<file path="src/rtl/reg_bank_pkg.sv">
// reg_bank_pkg
// Shared sizing and types for the eight-entry register bank and its read ports.
//   NUM_ENTRIES : number of storage entries
//   ADDR_W      : width of an entry address
//   entry_addr_t: entry address type used by every port
//   ZERO_IDX    : entry that reads as zero when the bank is built with ZERO_EN
package reg_bank_pkg;

    localparam int NUM_ENTRIES = 8;
    localparam int ADDR_W      = 3;

    typedef logic [ADDR_W-1:0] entry_addr_t;

    localparam entry_addr_t ZERO_IDX = 3'd7;

endpackage

</file>
<file path="src/rtl/mux_2_1.sv">
// mux_2_1
// Single-bit two-input multiplexer, the leaf cell of the read mux tree.
//   d0, d1 : data inputs
//   sel    : 0 selects d0, 1 selects d1
//   y      : selected bit
module mux_2_1 (
    input  logic d0,
    input  logic d1,
    input  logic sel,
    output logic y
);

    assign y = sel ? d1 : d0;

endmodule

</file>
<file path="src/rtl/mux_8_1.sv">
// mux_8_1
// Single-bit eight-input multiplexer built as three levels of mux_2_1.
//   d   : eight data bits, d[i] is chosen when sel == i
//   sel : 3-bit select
//   y   : selected bit
module mux_8_1 (
    input  logic [7:0] d,
    input  logic [2:0] sel,
    output logic       y
);

    logic [3:0] lvl1;
    logic [1:0] lvl2;

    // First level pairs neighbouring inputs on the select LSB.
    for (genvar i = 0; i < 4; i++) begin : g_lvl1
        mux_2_1 u_mux (
            .d0  (d[2*i]),
            .d1  (d[2*i+1]),
            .sel (sel[0]),
            .y   (lvl1[i])
        );
    end

    // Second level pairs the first-level results on the middle select bit.
    for (genvar i = 0; i < 2; i++) begin : g_lvl2
        mux_2_1 u_mux (
            .d0  (lvl1[2*i]),
            .d1  (lvl1[2*i+1]),
            .sel (sel[1]),
            .y   (lvl2[i])
        );
    end

    mux_2_1 u_lvl3 (
        .d0  (lvl2[0]),
        .d1  (lvl2[1]),
        .sel (sel[2]),
        .y   (y)
    );

endmodule

</file>
<file path="src/rtl/reg_read_port.sv">
// reg_read_port
// One combinational read port of the register bank. The entries are transposed
// into WIDTH eight-bit slices, each slice goes through its own mux_8_1, and the
// write-bypass and zero-entry overrides are applied after the mux.
//   entries  : all stored entries, entries[i] is entry i
//   busy     : scoreboard vector
//   rd_addr  : entry to read
//   wr_en, wr_addr, wr_data : live write port, used for forwarding
//   rsv_en, rsv_addr        : live reserve port, used for forwarded busy
//   rd_data  : read data
//   rd_busy  : selected entry has a pending producer
module reg_read_port
    import reg_bank_pkg::*;
#(
    parameter int WIDTH   = 64,
    parameter bit BYPASS  = 1'b1,
    parameter bit ZERO_EN = 1'b1
) (
    input  logic [NUM_ENTRIES-1:0][WIDTH-1:0] entries,
    input  logic [NUM_ENTRIES-1:0]            busy,
    input  entry_addr_t                       rd_addr,
    input  logic                              wr_en,
    input  entry_addr_t                       wr_addr,
    input  logic [WIDTH-1:0]                  wr_data,
    input  logic                              rsv_en,
    input  entry_addr_t                       rsv_addr,
    output logic [WIDTH-1:0]                  rd_data,
    output logic                              rd_busy
);

    logic [WIDTH-1:0] mux_data;
    logic             is_zero;
    logic             bypass_hit;

    // Bit b of every entry forms one slice; one mux_8_1 per bit picks the entry.
    for (genvar b = 0; b < WIDTH; b++) begin : g_bit
        logic [NUM_ENTRIES-1:0] slice;

        for (genvar e = 0; e < NUM_ENTRIES; e++) begin : g_entry
            assign slice[e] = entries[e][b];
        end

        mux_8_1 u_mux (
            .d   (slice),
            .sel (rd_addr),
            .y   (mux_data[b])
        );
    end

    // The zero entry always wins over forwarding; otherwise a same-cycle write
    // to the read entry is forwarded, and its busy reflects only a same-cycle
    // reservation of that entry since the write retires the old producer.
    always_comb begin
        is_zero    = ZERO_EN && (rd_addr == ZERO_IDX);
        bypass_hit = BYPASS && wr_en && (wr_addr == rd_addr) && !is_zero;
        rd_data    = mux_data;
        rd_busy    = busy[rd_addr];
        if (is_zero) begin
            rd_data = '0;
            rd_busy = 1'b0;
        end else if (bypass_hit) begin
            rd_data = wr_data;
            rd_busy = rsv_en && (rsv_addr == wr_addr);
        end
    end

endmodule

</file>
<file path="src/rtl/reg_bank_8.sv">
// reg_bank_8
// Eight-entry register bank with one write port, one reserve port, two
// combinational read ports and a per-entry busy scoreboard for hazard stalls.
//   clk, reset_n            : clock and asynchronous active-low reset
//   wr_en, wr_addr, wr_data : write port, clears busy of the written entry
//   rsv_en, rsv_addr        : reserve port, sets busy of the reserved entry
//   rd_addr_a, rd_addr_b    : read selects
//   rd_data_a, rd_data_b    : read data
//   rd_busy_a, rd_busy_b    : busy of the selected entries
//   busy                    : full scoreboard vector
module reg_bank_8
    import reg_bank_pkg::*;
#(
    parameter int WIDTH   = 64,
    parameter bit BYPASS  = 1'b1,
    parameter bit ZERO_EN = 1'b1
) (
    input  logic                   clk,
    input  logic                   reset_n,
    input  logic                   wr_en,
    input  entry_addr_t            wr_addr,
    input  logic [WIDTH-1:0]       wr_data,
    input  logic                   rsv_en,
    input  entry_addr_t            rsv_addr,
    input  entry_addr_t            rd_addr_a,
    input  entry_addr_t            rd_addr_b,
    output logic [WIDTH-1:0]       rd_data_a,
    output logic [WIDTH-1:0]       rd_data_b,
    output logic                   rd_busy_a,
    output logic                   rd_busy_b,
    output logic [NUM_ENTRIES-1:0] busy
);

    logic [NUM_ENTRIES-1:0][WIDTH-1:0] entries_q;
    logic [NUM_ENTRIES-1:0]            busy_q;
    logic [NUM_ENTRIES-1:0]            wr_hit;
    logic [NUM_ENTRIES-1:0]            rsv_hit;
    logic                              wr_live;
    logic                              rsv_live;

    // Strobes are gated by reset so nothing is forwarded while the bank is
    // held in reset and every read output stays at zero.
    assign wr_live  = wr_en && reset_n;
    assign rsv_live = rsv_en && reset_n;

    // One-hot write and reserve decode; the zero entry never decodes so it
    // can neither store data nor become busy.
    always_comb begin
        wr_hit  = '0;
        rsv_hit = '0;
        for (int i = 0; i < NUM_ENTRIES; i++) begin
            wr_hit[i]  = wr_live && (wr_addr == entry_addr_t'(i));
            rsv_hit[i] = rsv_live && (rsv_addr == entry_addr_t'(i));
            if (ZERO_EN && (entry_addr_t'(i) == ZERO_IDX)) begin
                wr_hit[i]  = 1'b0;
                rsv_hit[i] = 1'b0;
            end
        end
    end

    // Storage and scoreboard. A reserve outranks a write to the same entry
    // because it announces a newer producer than the one just retiring.
    always_ff @(posedge clk or negedge reset_n) begin
        if (!reset_n) begin
            entries_q <= '0;
            busy_q    <= '0;
        end else begin
            for (int i = 0; i < NUM_ENTRIES; i++) begin
                if (wr_hit[i]) begin
                    entries_q[i] <= wr_data;
                end
                if (rsv_hit[i]) begin
                    busy_q[i] <= 1'b1;
                end else if (wr_hit[i]) begin
                    busy_q[i] <= 1'b0;
                end
            end
        end
    end

    assign busy = busy_q;

    reg_read_port #(
        .WIDTH   (WIDTH),
        .BYPASS  (BYPASS),
        .ZERO_EN (ZERO_EN)
    ) u_port_a (
        .entries  (entries_q),
        .busy     (busy_q),
        .rd_addr  (rd_addr_a),
        .wr_en    (wr_live),
        .wr_addr  (wr_addr),
        .wr_data  (wr_data),
        .rsv_en   (rsv_live),
        .rsv_addr (rsv_addr),
        .rd_data  (rd_data_a),
        .rd_busy  (rd_busy_a)
    );

    reg_read_port #(
        .WIDTH   (WIDTH),
        .BYPASS  (BYPASS),
        .ZERO_EN (ZERO_EN)
    ) u_port_b (
        .entries  (entries_q),
        .busy     (busy_q),
        .rd_addr  (rd_addr_b),
        .wr_en    (wr_live),
        .wr_addr  (wr_addr),
        .wr_data  (wr_data),
        .rsv_en   (rsv_live),
        .rsv_addr (rsv_addr),
        .rd_data  (rd_data_b),
        .rd_busy  (rd_busy_b)
    );

endmodule

</file>
<file path="config.mk">
export PLATFORM = ihp-sg13g2
export DESIGN_NAME = reg_bank_8
export DESIGN_NICKNAME = d
export VERILOG_FILES = /design/src/rtl/reg_bank_pkg.sv /design/src/rtl/mux_2_1.sv /design/src/rtl/mux_8_1.sv /design/src/rtl/reg_read_port.sv /design/src/rtl/reg_bank_8.sv
export SDC_FILE = /design/constraint.sdc
export NUM_CORES = 1
export LEC_CHECK = 0
export BUFFER_PORTS_ARGS = -buffer_cell sg13g2_buf_2
export CORE_ASPECT_RATIO = 1.1
export CORE_UTILIZATION = 50
export CTS_CLUSTER_DIAMETER = 30
export DETAILED_ROUTE_END_ITERATION = 6
export GPL_ROUTABILITY_DRIVEN = 1
export PLACE_DENSITY = 0.7
export SLEW_MARGIN = 10
export SYNTH_ARGS = -nofsm -noshare
export SYNTH_HDL_FRONTEND = slang
export SYNTH_SLANG_ARGS = --single-unit
</file>
<file path="constraint.sdc">
create_clock -name clk -period 1.4 [get_ports clk]
set_input_delay 0.14 -clock clk [delete_from_list [all_inputs] [get_ports clk]]
set_output_delay 0.14 -clock clk [all_outputs]
set_load 0.02 [all_outputs]
</file>
==> results.md, run 1 <==
* Area contributors post-synth: dfrbpq_1 45%, mux2_1 35%, mux4_1 5.6%, buf_8 2.5%, nor2b_1 1.4%
* Gpl congestion at 0.532
* Clock-pin slew on the worst setup and hold paths at 0.02 ns
* Die width at about 330 um
* Via Count at ~20,000
* Placed Area at between 0.05 and 0.06 mm2
* Worst Hold Class: input pin to register
* Post-synth top area share at 45.1%
* Max VDD drop at between 15 and 20 mV
* WL Metal4 at about 2.6 mm
* Clock share of power at about 44%
* Initial DRC count at 990
* Worst setup margin at -0.0238 ns
* Max-fanout violation count at 1
* First-pass GRT wire length at roughly 170 mm
* Fmax at approximately 0.7 GHz
* WS Path Type: register to primary output
* Tap Cells at 0
* Crit. End Element: primary output
* CP arrival at 1.28 ns
* Final net count at between 2,000 and 3,000
* Switch share at around 20%
* Pint at ~47 mW
* Vias/cell at between 6 and 7
* DR pass1 iterations at 5
* Failing checks: max-fanout violations, negative setup slack
* Relative slew margins at 89.2%
* Setup_tns at -0.0261 ns
* CTS Buffer Depth at 4
* Hold path cells at 4
* Io pins at around 220
* Synth Instances at 2,148
* Pin count of the biggest net entering global routing at 17
* Synth unique cells at 35
* Worst hold margin at 0.102 ns
* Sequential element share of the synthesized area at between 40% and 50%
* CORE AREA at 0.0972 mm2
* GRT Util Overall at a little under an eighth
* Clock Latency Late Sink at slightly below 0.4 ns
* Gr ovfl total at 0
* Combinational Power Share at between 15 and 20%
* Num CTS Buffers at 168
* Layout area overhead at 32.5%
* N_diodes at 0
* Hpwl dp at around 80 mm
* CP startpoint kind: register
* Total Wirelength at 114 mm
* # DRC at 0
* # Max-Cap Violations at 0
* Final Max Slew Viols at 0
* Num Clock Sinks at ~460
* Cells on worst reg2reg path at 3
* Metal3 wire len at 53.9 mm
* Routed Antenna Nets at 0
* Standby leakage power at around 2700 nW
* Worst Skew at 0 ns
* Pwr per Cell Area at ~900 mW/mm2
* Period utilization at 102%
* Yosys reg bits at roughly 460
* Starting density of the core at around half
* Yosys top cell by area: dfrbpq_1
* Die footprint at roughly 0.12 mm2
* Outcome: finished with violations
* Fin crit period at between 1 and 1.5 ns
* Sequential share of power at between 30% and 40%
* Count of non-filler cells in the finished layout at 2,928
* Critical-path maximum fanout at 3
* Synth Area per Inst at roughly 23 um2
* Hold Violations, Final at 0
* Clock root buffer: buf_16
* Worst slew pin tran at around 0.27 ns
* # setup viols final at 3
* Initial antenna violation count at 0
* NetSw at around 12 mW
* Dpl cells at 2,580
* Synthesized area at approximately 0.05 mm2
* Flop-to-flop setup slack at roughly 0.84 ns
* Unrepaired setup endpoints after global routing: true
* Die Y at around 360 um
* Design area at 0.0655 mm2
* CP required at around 1.3 ns
* DR WL/cell at between 30 and 40 um
* Cell row count at 86
* CTS tree: done
* Metal2 Routed Length at 57.2 mm
* Post-Syn Nets at ~2,200
* Max H-tree Level at 5
* Final design utilization at 67.3%
* Vias in the first global route at between 20,000 and 25,000
* Synth warn at 1
* Port Buffers at around 220
* Share of cells above drive strength 1 at 30.8%
==> state kept, by name (all words and copies together), names as in the netlist <==
signal	count
entries_q	448
busy	7
==> routing by layer <==
layer / GRT usage [%] / share of wire, % / up-vias
Metal1: - / - / 9669
Metal2: 27.5 / 50 / 9606
Metal5: 0 / 0.073 / -
Metal3: 20.4 / 47 / 431
Metal4: 0.170 / 2.3 / 10
==> what timing repair did <==
item                       4_1_cts  5_1_grt
hold buffers                    11        0
gates resized for setup         85      260
setup endpoints to repair       85      116
setup buffers                   24       63
hold endpoints to repair        20        0
pin swaps                       25       79
==> placed cells by master (no fill, tap or decap), types with 72 or more instances in the layout <==
| master | instances |
|---|---|
| nor2b_1 | 72 |
| buf_2 | 216 |
| dfrbpq_2 | 179 |
| buf_16 | 196 |
| dfrbpq_1 | 276 |
| mux2_1 | 953 |
| mux4_1 | 73 |
| inv_1 | 85 |
| buf_8 | 188 |
| buf_1 | 287 |
==> logic make-up (layout without fill, tap and decap cells) <==
group           after synthesis  in the layout  synth area share, %
mux                        1039           1039                 41.1
flops                       455            455                 45.1
buf+inv                     296           1076                 6.98
simple gates                281            281                 5.08
compound gates               69             69                 1.49
xor+xnor                      7              7                0.206
other cells                   1              1               0.0147
==> cells in the mapped netlist, drive strengths merged <==
| cell | n |
|---|---|
| mux2 | 966 |
| dfrbpq | 455 |
| buf | 234 |
| nor2b | 76 |
| mux4 | 73 |
| nand2 | 63 |
| inv | 62 |
| or2 | 60 |
| a22oi | 58 |
| nand3 | 58 |
| nand2b | 9 |
| o21ai | 8 |
| nor3 | 5 |
| xor2 | 5 |
| nor4 | 3 |
| a21oi | 2 |
| nor2 | 2 |
| xnor2 | 2 |
| a21o | 1 |
| and2 | 1 |
| and4 | 1 |
| nand3b | 1 |
| nand4 | 1 |
| or3 | 1 |
| tielo | 1 |
==> final timing paths <==
kind	start	endpoint
hold / removal	rsv_en	busy[5]$_DFFE_PN0P_
setup reg to reg	entries_q[70]$_DFFE_PN0P_	entries_q[70]$_DFFE_PN0P_
min in group asynchronous	reset_n	entries_q[71]$_DFFE_PN0P_
setup / recovery	entries_q[398]$_DFFE_PN0P_	rd_data_b[14]
max in group asynchronous	reset_n	entries_q[34]$_DFFE_PN0P_
hold reg to reg	busy[1]$_DFFE_PN0P_	busy[1]$_DFFE_PN0P_
==> worst max-delay path: stages (launching register included) <==
cell	delay [ns]
dfrbpq_2	0.19
mux2_1	0.12
a22oi_1	0.08
nand3_1	0.23
mux2_1	0.20
buf_8	0.09
==> layout make-up <==
cell class | instances | area (um2)
clock buffer | 189 | 8400
multi-input combinational | 1396 | 23700
clock inverter | 61 | 435
sequential | 455 | 22600
inverter | 62 | 350
tie | 1 | 7.26
timing repair buffer | 764 | 9950
fill | 4048 | 31700
==> power by group through the flow <==
stage          clock [mW]  combinational, mW  sequential [mW]
6_report             25.9               9.45             23.3
4_1_cts              25.9               8.57             23.0
3_5_place_dp            0               8.21             23.1
2_1_floorplan           0               5.96             22.5
5_1_grt              26.6               10.1             23.5
3_3_place_gp            0               8.05             23.0
==> metrics by stage <==
| stage | setup WS, ns | total power [mW] |
|---|---|---|
| 2_1_floorplan | 0.253 | 28.4 |
| 3_3_place_gp | -0.0889 | 31.0 |
| 3_5_place_dp | -0.344 | 31.3 |
| 4_1_cts | -0.0639 | 57.5 |
| 5_1_grt | -0.139 | 60.2 |
| 6_report | -0.0238 | 58.7 |
Note: power is estimated with default switching activity, not from simulation.
==> run 2: changes to the inputs <==
--- a/config.mk
+++ b/config.mk
@@ -7,11 +7,12 @@
 export LEC_CHECK = 0
 export BUFFER_PORTS_ARGS = -buffer_cell sg13g2_buf_2
 export CORE_ASPECT_RATIO = 1.1
-export CORE_UTILIZATION = 50
+export CORE_UTILIZATION = 49
+export CTS_BUF_LIST = sg13g2_buf_2
 export CTS_CLUSTER_DIAMETER = 30
 export DETAILED_ROUTE_END_ITERATION = 6
 export GPL_ROUTABILITY_DRIVEN = 1
-export PLACE_DENSITY = 0.7
+export PLACE_DENSITY = 0.68
 export SLEW_MARGIN = 10
 export SYNTH_ARGS = -nofsm -noshare
 export SYNTH_HDL_FRONTEND = slang
==> run 2 against run 1 <==
- the flow still finishes with violations (max-fanout violations, negative setup slack)
- via count up 1.3%
- final cell count up 4.2%
- worst hold slack better by 0.018 ns
- count of clock-buffer cells in the layout down 12
- sequential share of layout area up 3.4 points
- global-route usage down 0.49 points
- largest power group is now registers
- sequential power about the same
- die area up 1.8%
- highest routed layer unchanged
- largest cell class unchanged
==> results.md, run 2 (synthesized netlist as in run 1, its figures left out) <==
* Outcome: finished with violations (unchanged)
* Max VDD drop at 8.66 mV (was 19.9 mV)
* Via Count at 20,000 (was 19,700)
* Power, Total at 39.6 mW (was 58.7 mW)
* Vias in the first global route at 21,200 (was 21,000)
* Clock Latency Late Sink at 0.72 ns (was 0.39 ns)
* Clock-pin slew on the worst setup and hold paths at 0.07 ns (was 0.02 ns)
* CP arrival at 1.61 ns (was 1.28 ns)
* # Max-Cap Violations at 0 (unchanged)
* Critical-path maximum fanout at 2 (was 3)
* Pwr per Cell Area at 659 mW/mm2 (was 896 mW/mm2)
* Hold path cells at 5 (was 4)
* Gpl congestion at 0.530 (was 0.532)
* Final net count at 3,057 (was 2,928)
* N_diodes at 0 (unchanged)
* Final Max Slew Viols at 0 (unchanged)
* CTS Buffer Depth at 4 (unchanged)
* CP startpoint kind: register (unchanged)
* HP Start: wr_addr[2] (was rsv_en)
* DR WL/cell at 36.7 um (was 38.9 um)
* DR pass1 iterations at 5 (unchanged)
* Initial antenna violation count at 1 (was 0)
* WS Path Type: register to primary output (unchanged)
* Max reg flops at 448 (unchanged)
* Hold Path End: entries_q[111]$_DFFE_PN0P_ (was busy[5]$_DFFE_PN0P_)
* Worst Skew at 0 ns (unchanged)
* Flop-to-flop setup slack at 0.43 ns (was 0.84 ns)
* Hold Violations, Final at 0 (unchanged)
* Setup WS pre-CTS at -0.693 ns (was -0.344 ns)
* Total Wirelength at 112 mm (was 114 mm)
* Die footprint at 0.124 mm2 (was 0.122 mm2)
* Io pins at 218 (unchanged)
* CP required at 1.26 ns (about the same)
* Hpwl dp at 80.2 mm (was 80.9 mm)
* Tap Cells at 0 (unchanged)
* Max-fanout violation count at 1 (unchanged)
* Biggest register: entries_q (unchanged)
* Worst setup margin at -0.352 ns (was -0.0238 ns)
* Crit. End Element: primary output (unchanged)
* Die Y at 368 um (was 365 um)
* Worst Hold Class: input pin to register (unchanged)
* Gr ovfl total at 0 (unchanged)
* Layout area overhead at 21.7% (was 32.5%)
* Fmax at 0.571 GHz (was 0.702 GHz)
* # setup viols final at 130 (was 3)
* Clock root buffer: buf_2 (was buf_16)
* Initial DRC count at 1,136 (was 990)
* Pin count of the biggest net entering global routing at 17 (unchanged)
* Starting density of the core at 49.7% (was 50.8%)
* Commonest non-fill, non-tap cell in the layout: mux2_1 (unchanged)
* Num CTS Buffers at 173 (was 168)
* Failing checks: max-fanout violations, negative setup slack (unchanged)
* Max H-tree Level at 5 (unchanged)
* Port Buffers at 216 (unchanged)
* Standby leakage power at 2980 nW (was 2730 nW)
* Worst slew pin tran at 0.357 ns (was 0.271 ns)
* Period utilization at 125% (was 102%)
* Cells on worst reg2reg path at 5 (was 3)
* Unrepaired setup endpoints after global routing: true (unchanged)
* Share of cells above drive strength 1 at 32.7% (was 30.8%)
* Worst reg2reg startpoint: busy[6]$_DFFE_PN0P_ (was entries_q[70]$_DFFE_PN0P_)
* Vias/cell at 6.55 (was 6.73)
* CORE AREA at 0.0994 mm2 (was 0.0972 mm2)
* Num Clock Sinks at 455 (unchanged)
* Relative slew margins at 85.8% (was 89.2%)
* CTS tree: done (unchanged)
* Cell row count at 87 (was 86)
* Most frequent cells in the layout: 955 x mux2_1, 410 x buf_2, 339 x buf_1 (was 953 x mux2_1, 287 x buf_1, 276 x dfrbpq_1)
* Routed Antenna Nets at 0 (unchanged)
* R2r endpoint: busy[6]$_DFFE_PN0P_ (was entries_q[70]$_DFFE_PN0P_)
* First-pass GRT wire length at 165 mm (was 167 mm)
* GRT Util Overall at 11.4% (was 11.9%)
* # DRC at 0 (unchanged)
* Fin crit period at 1.75 ns (was 1.42 ns)
* Die width at 338 um (was 335 um)
run 2: how the worst max path moves through the flow:
stage	start	to	cells past startpoint
final	entries_q[73]$_DFFE_PN0P_	rd_data_b[9]	5
after global routing	entries_q[431]$_DFFE_PN0P_	rd_data_b[47]	5
after CTS	entries_q[431]$_DFFE_PN0P_	rd_data_b[47]	5
after detailed placement	rd_addr_a[2]	rd_data_a[43]	10
after global placement	reset_n	entries_q[228]$_DFFE_PN0P_	6
after floorplan	rd_addr_a[2]	rd_data_a[47]	7
run 2: timing repair:
action | 4_1_cts | 5_1_grt
hold buffers | 84 | 8
pin swaps | 65 | 57
setup buffers | 79 | 58
gates resized for setup | 301 | 90
endpoints found under the hold margin | 469 | 15
endpoints found under the setup margin | 130 | 134
run 2: final cells by class:
class,count,area [um2]
Clock buffer,177,1610
Clock inverter,73,572
Fill cell,4813,39300
Inverter,62,339
Multi-Input combinational cell,1396,23700
Sequential cell,455,22800
Tie cell,1,7.26
Timing Repair Buffer,888,11100
run 2: power by group:
group	switching [mW]	total (mW)	internal [mW]
clock network	3.87	6.67	2.80
logic	3.63	9.68	6.04
registers	1.53	23.2	21.7
total	9.03	39.6	30.6
run 2: critical path: stages (launching register included):
cell and delay [ns]:
dfrbpq_2 0.21, mux2_1 0.12, a22oi_1 0.11, nand3_1 0.20, mux2_1 0.16, buf_2 0.10
run 2: per-stage QoR:
stage	instance area (um2)	setup TNS [ns]	hold WS, ns	util (%)	instances
final	60100	-28.67	0.120	60.4	3052
after global routing	60100	-54.53	0.00309	60.4	3052
after CTS	59000	-35.85	0.000230	59.3	2987
after detailed placement	53800	-23.18	0.318	54.1	2574
after global placement	53800	-5.83	0.319	54.1	2572
after floorplan	49400	0	0.237	-	2148
run 2: per-layer routing:
metal   GRT usage [%]  wire (um)  vias to the layer above
Metal5         0.0887        143                        -
Metal3           19.5      52400                      457
Metal2           26.2      56700                     9646
Metal1              -          -                     9867
Metal4         0.0999       2750                        6
==> run 3: changes to the inputs <==
--- a/config.mk
+++ b/config.mk
@@ -6,13 +6,15 @@
 export NUM_CORES = 1
 export LEC_CHECK = 0
 export BUFFER_PORTS_ARGS = -buffer_cell sg13g2_buf_2
+export CELL_PAD_IN_SITES_DETAIL_PLACEMENT = 1
+export CELL_PAD_IN_SITES_GLOBAL_PLACEMENT = 1
 export CORE_ASPECT_RATIO = 1.1
-export CORE_UTILIZATION = 49
+export CORE_UTILIZATION = 53
 export CTS_BUF_LIST = sg13g2_buf_2
 export CTS_CLUSTER_DIAMETER = 30
 export DETAILED_ROUTE_END_ITERATION = 6
 export GPL_ROUTABILITY_DRIVEN = 1
-export PLACE_DENSITY = 0.68
+export PLACE_DENSITY_LB_ADDON = 0.1
 export SLEW_MARGIN = 10
 export SYNTH_ARGS = -nofsm -noshare
 export SYNTH_HDL_FRONTEND = slang
==> run 3 against run 2 <==
- the run still ends with max-fanout violations, negative setup slack unresolved
- sequential power hardly changed
- first-iteration DRC count is 13% lower
- final area is 0.42% lower
- sequential share of layout area is 0.16 points higher
- critical endpoint is now rd_data_b[28]
- highest routed layer unchanged
==> results.md, run 3 (synthesized netlist as in run 1, its figures left out) <==
* N_diodes at 0 (unchanged)
* Critical-path maximum fanout at 2 (unchanged)
* Crit path cell chain: mux2_1, a22oi_1, nand3_1, mux2_1, buf_8 (was mux2_1, a22oi_1, nand3_1, mux2_1, buf_2)
* Num CTS Buffers at 166 (was 173)
* Hold Violations, Final at 0 (unchanged)
* CTS tree: done (unchanged)
* Failing checks: max-fanout violations, negative setup slack (unchanged)
* Most frequent cells in the layout: 958 x mux2_1, 431 x buf_2, 356 x buf_1 (was 955 x mux2_1, 410 x buf_2, 339 x buf_1)
* Gr ovfl total at 0 (unchanged)
* Fin crit period at 1.70 ns (was 1.75 ns)
* Fill cells at 5,181 (was 4,813)
* Port Buffers at 216 (unchanged)
* Via Count at 19,800 (was 20,000)
* Final net count at 3,060 (was 3,057)
* Standby leakage power at 2250 nW (was 2980 nW)
* Share of cells above drive strength 1 at 32.5% (was 32.7%)
* Relative slew margins at 84.0% (was 85.8%)
* CTS Buffer Depth at 4 (unchanged)
* Initial DRC count at 983 (was 1,136)
* Max VDD drop at 9.02 mV (was 8.66 mV)
* First-pass GRT wire length at 174 mm (was 165 mm)
* Crit. End Element: primary output (unchanged)
* Tap Cells at 0 (unchanged)
* Clock-pin slew on the worst setup and hold paths at 0.06 ns (was 0.07 ns)
* Outcome: finished with violations (unchanged)
* DR WL/cell at 38.5 um (was 36.7 um)
* WS Path Type: register to primary output (unchanged)
* CP dominant cell by count: mux2_1 (unchanged)
* DR pass1 iterations at 4 (was 5)
* Fmax at 0.588 GHz (was 0.571 GHz)
* # setup viols final at 131 (was 130)
* CP required at 1.26 ns (about the same)
* Clock root buffer: buf_2 (unchanged)
* Worst slew pin tran at 0.400 ns (was 0.357 ns)
* Biggest register: entries_q (unchanged)
* Starting density of the core at 53.6% (was 49.7%)
* CP startpoint kind: register (unchanged)
* Pwr per Cell Area at 662 mW/mm2 (was 659 mW/mm2)
* Period utilization at 122% (was 125%)
* # Max-Cap Violations at 0 (unchanged)
* Final Max Slew Viols at 0 (unchanged)
* Vias/cell at 6.48 (was 6.55)
* Hpwl dp at 84.6 mm (was 80.2 mm)
* Slowest CP cell: dfrbpq_2 (unchanged)
* Worst hold margin at 0.0590 ns (was 0.120 ns)
* GRT Util Overall at 12.9% (was 11.4%)
* Clock Latency Late Sink at 0.64 ns (was 0.72 ns)
* Max reg flops at 448 (unchanged)
* Max-fanout violation count at 1 (unchanged)
* Pin count of the biggest net entering global routing at 17 (unchanged)
* Die footprint at 0.116 mm2 (was 0.124 mm2)
* CP arrival at 1.56 ns (was 1.61 ns)
* CORE AREA at 0.0922 mm2 (was 0.0994 mm2)
* Die width at 326 um (was 338 um)
* HP Start: wr_addr[2] (unchanged)
* Num Clock Sinks at 455 (unchanged)
* CP max stage delay at 0.20 ns (was 0.21 ns)
* Initial antenna violation count at 1 (unchanged)
* Vias in the first global route at 21,900 (was 21,200)
* Die Y at 355 um (was 368 um)
* Worst reg2reg startpoint: busy[1]$_DFFE_PN0P_ (was busy[6]$_DFFE_PN0P_)
* Gpl congestion at 0.517 (was 0.530)
* Worst Hold Class: input pin to register (unchanged)
* Layout area overhead at 21.1% (was 21.7%)
* Worst setup path startpoint: entries_q[220]$_DFFE_PN0P_ (was entries_q[73]$_DFFE_PN0P_)
* Routed Antenna Nets at 0 (unchanged)
* Total Wirelength at 118 mm (was 112 mm)
* Io pins at 218 (unchanged)
* Worst setup margin at -0.301 ns (was -0.352 ns)
* Worst Skew at 0 ns (unchanged)
* Power, Total at 39.6 mW (about the same)
* Max H-tree Level at 5 (unchanged)
* Unrepaired setup endpoints after global routing: true (unchanged)
* Commonest non-fill, non-tap cell in the layout: mux2_1 (unchanged)
* # DRC at 0 (unchanged)
* Cell row count at 84 (was 87)
run 3: worst max-delay path, delay by kind of cell, from the launching register on:
family | cells | cell delay (ns)
AO/OA/AOI/OAI | 1 | 0.08
buffers and inverters | 1 | 0.10
flip-flops | 1 | 0.20
multiplexers | 2 | 0.32
AND/OR/NAND/NOR | 1 | 0.19
run 3: worst paths after layout:
check | endpoint | depth (start not counted) | slack [ns]
setup / recovery | rd_data_b[28] | 5 | -0.30
hold reg to reg | entries_q[249]$_DFFE_PN0P_ | 1 | 0.33
setup reg to reg | busy[1]$_DFFE_PN0P_ | 4 | 0.51
hold / removal | entries_q[141]$_DFFE_PN0P_ | 5 | 0.06
max in group asynchronous | entries_q[218]$_DFFE_PN0P_ | 7 | 0.23
min in group asynchronous | entries_q[264]$_DFFE_PN0P_ | 3 | 0.32
run 3: metal layers:
metal | vias up | track usage (%) | routed length [um]
Metal3 | 200 | 21.6 | 54400
Metal2 | 9749 | 30.7 | 61900
Metal5 | - | 0.0620 | 212
Metal4 | 11 | 0.0880 | 1210
Metal1 | 9870 | - | -
run 3: power breakdown:
| group | switching (mW) | internal (mW) |
|---|---|---|
| registers | 1.53 | 21.7 |
| logic | 3.73 | 6.00 |
| clock network | 3.88 | 2.77 |
| total | 9.14 | 30.5 |
run 3: what timing repair did:
item / CTS / global route
resized for setup: 307 / 79
setup buffers: 96 / 60
endpoints found under the hold margin: 466 / 10
pin swaps: 71 / 67
endpoints found under the setup margin: 130 / 132
hold buffers: 75 / 8
run 3: layout make-up:
type	instances	area (um2)	area share [%]
sequential	455	22800	38.1
multi-input combinational	1396	23700	39.6
clock inverter	70	533	0.891
tie	1	7.26	0.0121
clock buffer	177	1610	2.68
inverter	62	339	0.567
timing repair buffer	898	10900	18.2
run 3: metrics by stage:
stage                     area, um2  util, %  TNS [ns]  setup WS [ns]  std cells
final                         59900     64.9    -23.24         -0.301       3059
after global placement        53700     58.3     -3.62        -0.0911       2574
after CTS                     58800     63.8    -27.56         -0.355       2991
after detailed placement      53700     58.3     -6.88         -0.143       2574
after floorplan               49400        -         0          0.253       2148
after global routing          59900     64.9    -43.93         -0.494       3059
